===== src/rtl/mic_frame_collector.sv =====
// Purpose : double-buffered packer of decimated ADC samples into N_SAMPLES-slot frames.
// Latency : accept -> fill_level 1 cycle; completing sample -> frame_valid/frame_out 1 cycle.
// Backpres: none toward the ADC; a frame completed while the read bank is still held is dropped and counted.
//
// Ports:
//   adc_clk, reset         clock and synchronous active-high reset
//   sample_in/sample_valid raw microphone sample stream
//   frame_ack              consumer has taken the presented frame
//   frame_out/frame_valid  presented frame (slot 0 oldest) and its valid flag
//   frame_seq              sequence number of the presented frame (wraps)
//   fill_level             samples currently in the write bank
//   overflow_count         dropped frames, saturating
module mic_frame_collector #(
    parameter int N_SAMPLES    = 8,
    parameter int SAMPLE_WIDTH = 32,
    parameter int DECIMATE     = 1
) (
    input  logic                                adc_clk,
    input  logic                                reset,
    input  logic [SAMPLE_WIDTH-1:0]             sample_in,
    input  logic                                sample_valid,
    input  logic                                frame_ack,
    output logic [N_SAMPLES*SAMPLE_WIDTH-1:0]   frame_out,
    output logic                                frame_valid,
    output logic [7:0]                          frame_seq,
    output logic [$clog2(N_SAMPLES+1)-1:0]      fill_level,
    output logic [15:0]                         overflow_count
);

    localparam int IW = $clog2(N_SAMPLES);
    localparam int FW = $clog2(N_SAMPLES + 1);
    localparam int DW = (DECIMATE > 1) ? $clog2(DECIMATE) : 1;
    localparam logic [FW-1:0] FILL_LAST = FW'(N_SAMPLES - 1);
    localparam logic [DW-1:0] DEC_LAST  = DW'(DECIMATE - 1);

    typedef enum logic {
        ST_EMPTY = 1'b0,
        ST_HELD  = 1'b1
    } state_t;

    state_t            state_q, state_d;
    logic              wr_bank_q, wr_bank_d;
    logic [FW-1:0]     fill_q, fill_d;
    logic [DW-1:0]     dec_cnt_q, dec_cnt_d;
    logic [7:0]        seq_q, seq_d;
    // Number given to the next swapped-in frame; lets the first frame carry 0.
    logic [7:0]        next_seq_q, next_seq_d;
    logic [15:0]       ovf_q, ovf_d;

    logic [SAMPLE_WIDTH-1:0] bank_q [2][N_SAMPLES];

    logic accept;
    logic complete;
    logic swap;
    logic rd_bank;

    // The sample path depends only on sample_valid and local counters;
    // frame_ack enters solely through the swap/drop decision.
    assign accept   = sample_valid && (dec_cnt_q == '0);
    assign complete = accept && (fill_q == FILL_LAST);
    assign swap     = complete && ((state_q == ST_EMPTY) || frame_ack);
    assign rd_bank  = ~wr_bank_q;

    always_comb begin
        state_d    = state_q;
        wr_bank_d  = wr_bank_q;
        fill_d     = fill_q;
        dec_cnt_d  = dec_cnt_q;
        seq_d      = seq_q;
        next_seq_d = next_seq_q;
        ovf_d      = ovf_q;

        if (sample_valid) begin
            dec_cnt_d = (dec_cnt_q == DEC_LAST) ? '0 : dec_cnt_q + DW'(1);
        end

        if (accept) begin
            fill_d = fill_q + FW'(1);
        end

        if (complete) begin
            // Either way the write bank restarts; a drop simply overwrites it.
            fill_d = '0;
            if (swap) begin
                wr_bank_d  = ~wr_bank_q;
                state_d    = ST_HELD;
                seq_d      = next_seq_q;
                next_seq_d = next_seq_q + 8'd1;
            end else if (ovf_q != 16'hFFFF) begin
                ovf_d = ovf_q + 16'd1;
            end
        end else if ((state_q == ST_HELD) && frame_ack) begin
            state_d = ST_EMPTY;
        end
    end

    always_ff @(posedge adc_clk) begin
        if (reset) begin
            state_q    <= ST_EMPTY;
            wr_bank_q  <= 1'b0;
            fill_q     <= '0;
            dec_cnt_q  <= '0;
            seq_q      <= 8'd0;
            next_seq_q <= 8'd0;
            ovf_q      <= 16'd0;
        end else begin
            state_q    <= state_d;
            wr_bank_q  <= wr_bank_d;
            fill_q     <= fill_d;
            dec_cnt_q  <= dec_cnt_d;
            seq_q      <= seq_d;
            next_seq_q <= next_seq_d;
            ovf_q      <= ovf_d;
        end
    end

    // Bank storage carries no reset; contents are only observed once a frame is held.
    always_ff @(posedge adc_clk) begin
        if (accept && !reset) begin
            bank_q[wr_bank_q][fill_q[IW-1:0]] <= sample_in;
        end
    end

    always_comb begin
        for (int k = 0; k < N_SAMPLES; k++) begin
            frame_out[k*SAMPLE_WIDTH +: SAMPLE_WIDTH] = bank_q[rd_bank][k];
        end
    end

    assign frame_valid    = (state_q == ST_HELD);
    assign frame_seq      = seq_q;
    assign fill_level     = fill_q;
    assign overflow_count = ovf_q;

endmodule


===== config.mk =====
export PLATFORM = asap7
export DESIGN_NAME = mic_frame_collector
export DESIGN_NICKNAME = d
export VERILOG_FILES = /design/src/rtl/mic_frame_collector.sv
export SDC_FILE = /design/constraint.sdc
export NUM_CORES = 1
export LEC_CHECK = 0
export BUFFER_PORTS_ARGS = -buffer_cell BUFx4_ASAP7_75t_R
export CELL_PAD_IN_SITES_DETAIL_PLACEMENT = 1
export CELL_PAD_IN_SITES_GLOBAL_PLACEMENT = 1
export CORE_ASPECT_RATIO = 1.25
export CORE_UTILIZATION = 47
export CORNER = BC
export CTS_CLUSTER_SIZE = 16
export DETAILED_ROUTE_END_ITERATION = 10
export GPL_ROUTABILITY_DRIVEN = 0
export PLACE_DENSITY_LB_ADDON = 0.1
export SLEW_MARGIN = 25
export SYNTH_ARGS = -nofsm -noshare
export SYNTH_HDL_FRONTEND = slang
export SYNTH_SLANG_ARGS = --single-unit

===== constraint.sdc =====
# times in ps, capacitances in fF
create_clock -name adc_clk -period 265 [get_ports adc_clk]
set_clock_uncertainty 5 [all_clocks]
set_input_delay 53 -clock adc_clk [delete_from_list [all_inputs] [get_ports adc_clk]]
set_output_delay 53 -clock adc_clk [all_outputs]
set_load 1 [all_outputs]

==> metrics.txt, run 1 <==
top cells by count, synth=550 x DFFHQNx1, 456 x NOR2x1, 451 x AO21x1; routed len/inst=2.84 um; Post-synth top flop=DFFHQNx1; M3 WL post-DR=4210 um; crit path DAT=247 ps; post-route setup TNS=-7334 ps; CP Launch Type=register; Syn Inst Count=2470; Die Ht=31.9 um; stages on the worst setup path=5; Synth area leaders=DFFHQNx1 48%, NOR2x1 12%, AO21x1 12%, AOI21x1 9.0%, AND2x2 6.9%; # rows=110; failing checks=negative setup slack; Syn-to-layout area delta=22.3%; DRC Markers=0; final setup violating endpoints=256; ANT cells=0; DP Area=367 um^2; die area=826 um^2; vias per cell=7.63; flop2flop setup slack=8 ps; final setup margin=-39.6 ps; Seq/Total Area, Yosys=47.8%; Period minus WS final=305 ps; Switch Pwr=1.66 mW; Slowest-stage cell, CP=DFFHQNx3; Hold WC Path Type=in -> reg; CTS tree=built; status=finished with violations; Tcrit/Tclk final=115%; CP peak stage delay=56 ps; worst path cell trace=BUFx12f -> INVx13 -> BUFx12f -> AOI21x1 -> BUFx4; crit-path leading delay family=buffers and inverters; worst flop-to-flop path startpoint=wr_bank_q; DPL Wire Length=5360 um; Design Power=7.01 mW; DRT M2 WL=3420 um; most frequent cell after synthesis=DFFHQNx1; share of Yosys cell area claimed by the top area cell type=47.8%; worst setup path class=reg -> out; Flop pwr share=54.8%; RSZ-0062 raised after global routing=true; VDD IR-drop max=0.00734 V; I/O Buffers=320; Worst-path clk slew=12 ps; share of async-settable or async-resettable flops after synthesis=0%; internal power=5.35 mW; total congestion overflow=0; detailed-route via count=22800; Seq cells post-synth=550; Post-Syn Area=336 um^2; WHS Endpoint=bank_q[0][90]; Hold Crit Depth=2; die width=25.9 um; insertion delay to the later sink of the worst-skew pair=73 ps; most frequent CP cell=BUFx12f; first-pass GRT wire length=12500 um; DRT antenna net count=0; CTS Sinks=550; count of cell types in the netlist=28; power per cell area=17100 mW/mm^2; P_leak=350 nW; worst slack at placement=25.2 ps; global-route usage over all layers=11.9%; Slew @ Worst Pin=94.6 ps; clock buffers created by TritonCTS=40; Synth area leader=DFFHQNx1; Crit. End Element=output port; Max Clk Rate=3280 MHz; hold_sp=sample_in[26]; Max Slew Vio Count=0; Final Instance Area=411 um^2; # IOs=321; WP data required=207 ps; max cap viols=0; syn nets=2506; Worst R2R End=bank_q[1][72]; initial DRC count=420; pin count of the biggest net entering global routing=42; syn avg cell area=0.136 um^2; Switching Share=23.7%; Initial Util=47.4%; root buffer cell=BUFx8; maximum clock insertion buffer count=3; M4 Wirelength=627 um; Final Hold Violating Endpoints=0; CP Max Fanout=25; Clk pwr share=36.0%; vias in the first global route=21700; CP bufs+invs=4; share of layout cells above drive strength 1=32.5%; nets=2799; Total Wirelength=8500 um; Slew HR=70.4%; share of total power in combinational logic=9.2%; core box area=709 um^2; Synth warnings=1; H-tree Lvls=2; drt first pass iters=3; cell count of the worst reg-to-reg path=9
## kinds of logic after synthesis
| family | Yosys count | share of synthesized area [%] |
|---|---|---|
| simple gates | 864 | 22.8 |
| compound gates | 803 | 23.7 |
| flops | 550 | 47.8 |
| buf+inv | 246 | 5.46 |
| xor+xnor | 7 | 0.334 |
## stage by stage
step	utilization, %	std cells	hold slack (ps)
finish	57.9	2992	5.04
global route	57.9	2992	0.883
CTS	56.4	2968	0.131
detailed placement	51.8	2871	34.0
global placement	51.8	2871	34.1
floorplan	-	2470	32.3
## layout by cell type (no fill, tap or decap), drive strengths merged
cell / n
AND2: 266
AND3: 15
AND4: 10
AND5: 1
AO21: 451
AOI21: 259
AOI221: 1
BUF: 508
DFFHQN: 550
INV: 40
NAND2: 76
NOR2: 456
NOR3: 5
OA21: 70
OA211: 17
OAI21: 5
OR2: 7
OR3: 12
OR4: 13
OR5: 3
XNOR2: 6
XOR2: 1
## timing repair
| item | in CTS | in global routing |
|---|---|---|
| endpoints found under the setup margin | 256 | 256 |
| hold buffers | 0 | 0 |
| setup buffers | 10 | 7 |
| pin swaps | 33 | 6 |
| gates resized for setup | 315 | 198 |
| cloned | 36 | 17 |
## how the worst max path moves through the flow
stage | from | endpoint | slack (ps)
2_1_floorplan | sample_valid | next_seq_q[4] | 48
3_3_place_gp | sample_valid | bank_q[0][56] | 27
3_5_place_dp | sample_valid | bank_q[0][62] | 25
4_1_cts | wr_bank_q | frame_out[140] | -37
5_1_grt | wr_bank_q | frame_out[18] | -43
6_report | wr_bank_q | frame_out[115] | -40
## worst register-to-register path, stage delays in order, from the launching register on
cell and delay (ps):
DFFHQNx3 56, BUFx12f 21, BUFx6f 18, INVx4 11
BUFx3 17, AND2x2 18, AND3x2 39, BUFx6f 26
NOR2x1 20, AO21x1 17
## power groups by stage
stage | Sequential (mW) | Clock, mW | Combinational (mW)
final | 3.84 | 2.52 | 0.644
after global routing | 3.85 | 2.63 | 0.676
after CTS | 3.84 | 2.55 | 0.640
after detailed placement | 3.94 | 0 | 0.630
after global placement | 3.93 | 0 | 0.620
after floorplan | 3.91 | 0 | 0.523
## state kept, by name, summed over array words and instances (netlist names)
name	flops
bank_q	512
overflow_count	16
frame_valid	1
fill_level	4
wr_bank_q	1
next_seq_q	8
frame_seq	8
## area by class of cell
type | instances | area (um^2)
Fill cell | 4531 | 298
Multi-Input combinational cell | 1674 | 168
Sequential cell | 550 | 160
Timing Repair Buffer | 460 | 61.0
Clock buffer | 48 | 12.9
Tap cell | 220 | 6.42
Inverter | 35 | 1.72
Clock inverter | 3 | 0.437
Timing Repair inverter | 2 | 0.233
## metal layers
metal  up-vias  share of wire (%)  track usage (%)
M7           -                  0                0
M6           0                  0                0
M1        8669                  -                -
M5           0                2.9             2.21
M2       12900                 40             28.3
M3         992                 50             24.8
M4         228                7.4             2.62
(Power assumes the default switching activity.)
==> run 2: changes to the inputs <==
--- a/config.mk
+++ b/config.mk
@@ -14,7 +14,7 @@
 export CTS_CLUSTER_SIZE = 16
 export DETAILED_ROUTE_END_ITERATION = 10
 export GPL_ROUTABILITY_DRIVEN = 0
-export PLACE_DENSITY_LB_ADDON = 0.1
+export PLACE_DENSITY = 0.85
 export SLEW_MARGIN = 25
 export SYNTH_ARGS = -nofsm -noshare
 export SYNTH_HDL_FRONTEND = slang
==> run 2 against run 1 <==
The run still ends with negative setup slack unresolved; first-iteration DRC count increased by 15%; sequential power about the same; clock power about the same; combinational power decreased by 0.6%; largest power group unchanged; critical path depth increased by 1; highest routed layer unchanged; count of clock-buffer cells in the layout unchanged; final area decreased by 4.2%; core utilization decreased by 2.5 points; routed wire length decreased by 3.8%.
==> metrics.txt, run 2 (synthesized netlist as in run 1, its figures left out) <==
final setup margin=-53.9 ps (was -39.6 ps); P_leak=319 nW (was 350 nW); fillers=4529 (was 4531); H-tree Lvls=2 (unchanged); Slew HR=76.6% (was 70.4%); clock buffers created by TritonCTS=40 (unchanged); commonest non-fill, non-tap cell in the layout=DFFHQNx1 (unchanged); Die Ht=31.9 um (unchanged); Initial Util=47.4% (unchanged); commonest cells after routing, fill and taps aside=549 x DFFHQNx1, 456 x NOR2x1, 451 x AO21x1 (unchanged); M3 usage=24.4% (was 24.8%); insertion delay to the later sink of the worst-skew pair=73 ps (about the same); Syn-to-layout area delta=17.1% (was 22.3%); vias per cell=7.58 (was 7.63); Tcrit/Tclk final=120% (was 115%); I/O Buffers=320 (unchanged); core box area=709 um^2 (unchanged); Period minus WS final=319 ps (was 305 ps); Max Clk Rate=3140 MHz (was 3280 MHz); Worst-path clk slew=14 ps (was 12 ps); max FFs per register=512 (unchanged); Final Core Density=55.5% (was 57.9%); vias in the first global route=21600 (was 21700); RSZ-0062 raised after global routing=true (unchanged); Slew @ Worst Pin=75.0 ps (was 94.6 ps); Critical path origin=wr_bank_q (unchanged); max cap viols=0 (unchanged); WP data required=207 ps (about the same); DRC Markers=0 (unchanged); crit path DAT=261 ps (was 247 ps); die width=25.9 um (unchanged); ANT cells=0 (unchanged); hold_ws=4.11 ps (was 5.04 ps); share of layout cells above drive strength 1=32.0% (was 32.5%); crit path to=frame_out[61] (was frame_out[115]); Max Slew Vio Count=0 (unchanged); Final Hold Violating Endpoints=0 (unchanged); detailed-route via count=22500 (was 22800); worst setup path class=reg -> out (unchanged); CP Launch Type=register (unchanged); final setup violating endpoints=256 (unchanged); routed len/inst=2.75 um (was 2.84 um); initial DRC count=481 (was 420); maximum clock insertion buffer count=3 (unchanged); worst flop-to-flop path startpoint=wr_bank_q (unchanged); DPL Wire Length=5550 um (was 5360 um); DRT antenna net count=0 (unchanged); Crit. End Element=output port (unchanged); Hold WC Path Type=in -> reg (unchanged); status=finished with violations (unchanged); GR peak layer=M2 (unchanged); Total Wirelength=8170 um (was 8500 um); Worst R2R End=bank_q[1][188] (was bank_q[1][72]); failing checks=negative setup slack (unchanged); flop2flop setup slack=9 ps (was 8 ps); # IOs=321 (unchanged); global-route usage over all layers=11.4% (was 11.9%); power per cell area=17800 mW/mm^2 (was 17100 mW/mm^2); drt first pass iters=4 (was 3); nets=2777 (was 2799); first-pass GRT wire length=12100 um (was 12500 um); cell count of the worst reg-to-reg path=8 (was 9); CTS tree=built (unchanged); CP Max Fanout=28 (was 25); total congestion overflow=0 (unchanged); pin count of the biggest net entering global routing=51 (was 42); M2 global-route usage=26.0% (was 28.3%); # rows=110 (unchanged); root buffer cell=BUFx8 (unchanged); die area=826 um^2 (unchanged); VDD IR-drop max=0.00653 V (was 0.00734 V); M4 usage=2.68% (was 2.62%); CTS Sinks=550 (unchanged)
==> run 2: how the worst min path moves through the flow <==
stage,startpoint,end,slack [ps],depth (start not counted)
global placement,overflow_count[15],overflow_count[15],34,1
CTS,sample_in[27],bank_q[0][27],2,2
floorplan,overflow_count[15],overflow_count[15],32,1
detailed placement,overflow_count[15],overflow_count[15],35,1
global route,sample_in[29],bank_q[1][29],1,2
finish,sample_in[29],bank_q[1][29],4,2
==> run 2: critical path: stages (launching register included) <==
cell and delay, ps:
DFFHQNx3 51, BUFx6f 19, BUFx3 19, BUFx12f 15, AND2x4 28, AOI21x1 11, BUFx4 21
==> run 2: timing repair <==
action                                 CTS  global route
gates resized for setup                124            70
setup endpoints to repair              256           256
hold buffers                             3             0
pin swaps                                5            20
endpoints found under the hold margin    7             0
setup buffers                           12             3
gates cloned                             5            14
==> run 2: per-layer routing <==
| metal | part of all wire (%) | routed length [um] | vias to the layer above |
|---|---|---|---|
| M1 | - | - | 8625 |
| M2 | 38 | 3130 | 12600 |
| M3 | 51 | 4150 | 1070 |
| M4 | 8.1 | 662 | 208 |
| M5 | 2.8 | 230 | 0 |
| M6 | 0 | 0 | 0 |
| M7 | 0 | 0 | - |
==> run 2: layout make-up <==
cell class | instances | area, um^2 | area share [%]
clock buffers | 48 | 12.9 | 3.29
clock inverters | 3 | 0.437 | 0.111
well taps | 220 | 6.42 | 1.63
flip-flops and latches | 550 | 160 | 40.8
repair inverters | 1 | 0.102 | 0.0260
repair buffers | 439 | 51.9 | 13.2
inverters | 35 | 1.65 | 0.419
multi-input cells | 1674 | 159 | 40.5
==> run 2: power by group <==
| group | internal (mW) | switching [mW] |
|---|---|---|
| clock | 1.37 | 1.14 |
| sequential | 3.60 | 0.246 |
| combinational | 0.372 | 0.268 |
==> run 2: metrics by stage <==
stage | TNS (ps) | std cells | instance area [um^2] | total power [mW] | setup WS (ps)
global placement | 0 | 2882 | 368 | 4.55 | 25.6
global route | -10262 | 2970 | 393 | 7.14 | -55.3
floorplan | 0 | 2470 | 336 | 4.44 | 48.0
detailed placement | 0 | 2882 | 368 | 4.57 | 18.1
finish | -7797 | 2970 | 393 | 6.99 | -53.9
CTS | -7777 | 2953 | 388 | 7.01 | -35.5
==> run 3: changes to the inputs <==
--- a/config.mk
+++ b/config.mk
@@ -15,6 +15,7 @@
 export DETAILED_ROUTE_END_ITERATION = 10
 export GPL_ROUTABILITY_DRIVEN = 0
 export PLACE_DENSITY = 0.85
+export SKIP_LAST_GASP = 1
 export SLEW_MARGIN = 25
 export SYNTH_ARGS = -nofsm -noshare
 export SYNTH_HDL_FRONTEND = slang
==> run 3 against run 2 <==
The flow still finishes with violations (negative setup slack); die area unchanged; clock power about the same; largest power group unchanged; core utilization about the same; combinational power about the same; largest cell class unchanged; critical path depth unchanged; setup slack improved by 13 ps; maximum frequency increased by 4.4%; non-clock buffer count decreased by 1; worst hold slack improved by 0.83 ps.
==> metrics.txt, run 3 (synthesized netlist as in run 1, its figures left out) <==
drt first pass iters=4 (unchanged); Critical path origin=wr_bank_q (unchanged); Clk pwr share=35.9% (about the same); Max Slew Vio Count=0 (unchanged); failing checks=negative setup slack (unchanged); DRC Markers=0 (unchanged); cell count of the worst reg-to-reg path=8 (unchanged); Crit. End Element=output port (unchanged); M4 Wirelength=647 um (was 662 um); CP Max Fanout=14 (was 28); first-pass GRT wire length=12100 um (about the same); CTS tree=built (unchanged); hold_sp=sample_in[29] (unchanged); CTS Sinks=550 (unchanged); Switching Share=23.6% (about the same); worst setup path class=reg -> out (unchanged); Flop pwr share=55.0% (was 54.9%); nets=2776 (was 2777); VDD IR-drop max=0.00677 V (was 0.00653 V); H-tree Lvls=2 (unchanged); core box area=709 um^2 (unchanged); M3 WL post-DR=4110 um (was 4150 um); I/O Buffers=320 (unchanged); DPL Wire Length=5550 um (unchanged); Slew @ Worst Pin=73.3 ps (was 75.0 ps); Worst-path clk slew=13 ps (was 14 ps); DRT antenna net count=0 (unchanged); Hold WC Path Type=in -> reg (unchanged); Design Power=6.99 mW (about the same); global-route usage over all layers=11.4% (about the same); worst flop-to-flop path startpoint=wr_bank_q (unchanged); Slew HR=77.1% (was 76.6%); die area=826 um^2 (unchanged); CP Launch Type=register (unchanged); total congestion overflow=0 (unchanged); P_leak=320 nW (was 319 nW); Tcrit/Tclk final=115% (was 120%); max FFs per register=512 (unchanged); root buffer cell=BUFx8 (unchanged); Syn-to-layout area delta=17.1% (about the same); Max Clk Rate=3270 MHz (was 3140 MHz); worst slack at placement=18.1 ps (unchanged); Hold Crit Depth=2 (unchanged); # rows=110 (unchanged); clock buffers created by TritonCTS=40 (unchanged); die width=25.9 um (unchanged); power per cell area=17800 mW/mm^2 (about the same); hold_ws=4.94 ps (was 4.11 ps); Initial Util=47.4% (unchanged); Total Wirelength=8120 um (was 8170 um); Period minus WS final=306 ps (was 319 ps); vias per cell=7.51 (was 7.58); final setup margin=-40.6 ps (was -53.9 ps); routed len/inst=2.73 um (was 2.75 um); insertion delay to the later sink of the worst-skew pair=74 ps (was 73 ps); RSZ-0062 raised after global routing=true (unchanged); detailed-route via count=22300 (was 22500); ANT cells=0 (unchanged); commonest non-fill, non-tap cell in the layout=DFFHQNx1 (unchanged); commonest cells after routing, fill and taps aside=549 x DFFHQNx1, 456 x NOR2x1, 451 x AO21x1 (unchanged); internal power=5.34 mW (about the same); Final Core Density=55.5% (about the same); # IOs=321 (unchanged); Die Ht=31.9 um (unchanged); pin count of the biggest net entering global routing=51 (unchanged); DRT M2 WL=3130 um (about the same); maximum clock insertion buffer count=3 (unchanged); share of layout cells above drive strength 1=31.9% (was 32.0%); WP data required=207 ps (about the same); Final Hold Violating Endpoints=0 (unchanged); max cap viols=0 (unchanged); share of total power in combinational logic=9.1% (about the same); vias in the first global route=21600 (about the same); final setup violating endpoints=256 (unchanged); Switch Pwr=1.65 mW (about the same); crit path DAT=248 ps (was 261 ps); status=finished with violations (unchanged); initial DRC count=467 (was 481)
run 3: cell types whose count changed in the layout (fill, tap and decap cells not counted), sizes merged:
cell / change
BUF: -1
run 3: final timing paths:
path	slack [ps]	endpoint
setup / recovery	-41	frame_out[49]
hold / removal	5	bank_q[1][29]
setup reg to reg	8	bank_q[1][184]
hold reg to reg	35	overflow_count[15]
run 3: repair_timing:
action | in CTS | in global routing
hold endpoints to repair | 7 | 0
hold buffers | 3 | 0
endpoints found under the setup margin | 256 | 256
cloned | 5 | 12
pin swaps | 5 | 38
gates resized for setup | 73 | 91
setup buffers | 12 | 4
run 3: worst max-delay path, cell delays in order, from the launching register on:
cell,delay (ps)
DFFHQNx3,51
BUFx6f,19
BUFx12f,18
BUFx12f,19
AND2x2,19
AOI21x1,10
BUFx4,20
run 3: power by group through the flow:
stage          clock network, mW  logic (mW)  registers, mW
5_1_grt                     2.61       0.669           3.86
3_5_place_dp                   0       0.631           3.94
4_1_cts                     2.53       0.638           3.84
6_report                    2.51       0.639           3.84
3_3_place_gp                   0       0.616           3.93
2_1_floorplan                  0       0.523           3.91
run 3: area by class of cell:
class	count	area, um^2
Clock buffer	48	12.9
Clock inverter	3	0.437
Fill cell	4537	316
Inverter	35	1.65
Multi-Input combinational cell	1674	160
Sequential cell	550	160
Tap cell	220	6.42
Timing Repair Buffer	438	51.2
Timing Repair inverter	1	0.0875
run 3: metrics by stage:
stage,area [um^2],std cells,TNS (ps)
2_1_floorplan,336,2470,0
3_3_place_gp,368,2882,0
3_5_place_dp,368,2882,0
4_1_cts,387,2953,-7965
5_1_grt,393,2969,-10634
6_report,393,2969,-8188
run 3: routing by layer:
metal / part of all wire [%] / global-route usage, %
M5: 3.0 / 2.16
M2: 38 / 26.0
M7: 0 / 0
M6: 0 / 0
M3: 51 / 24.4
M4: 8.0 / 2.72
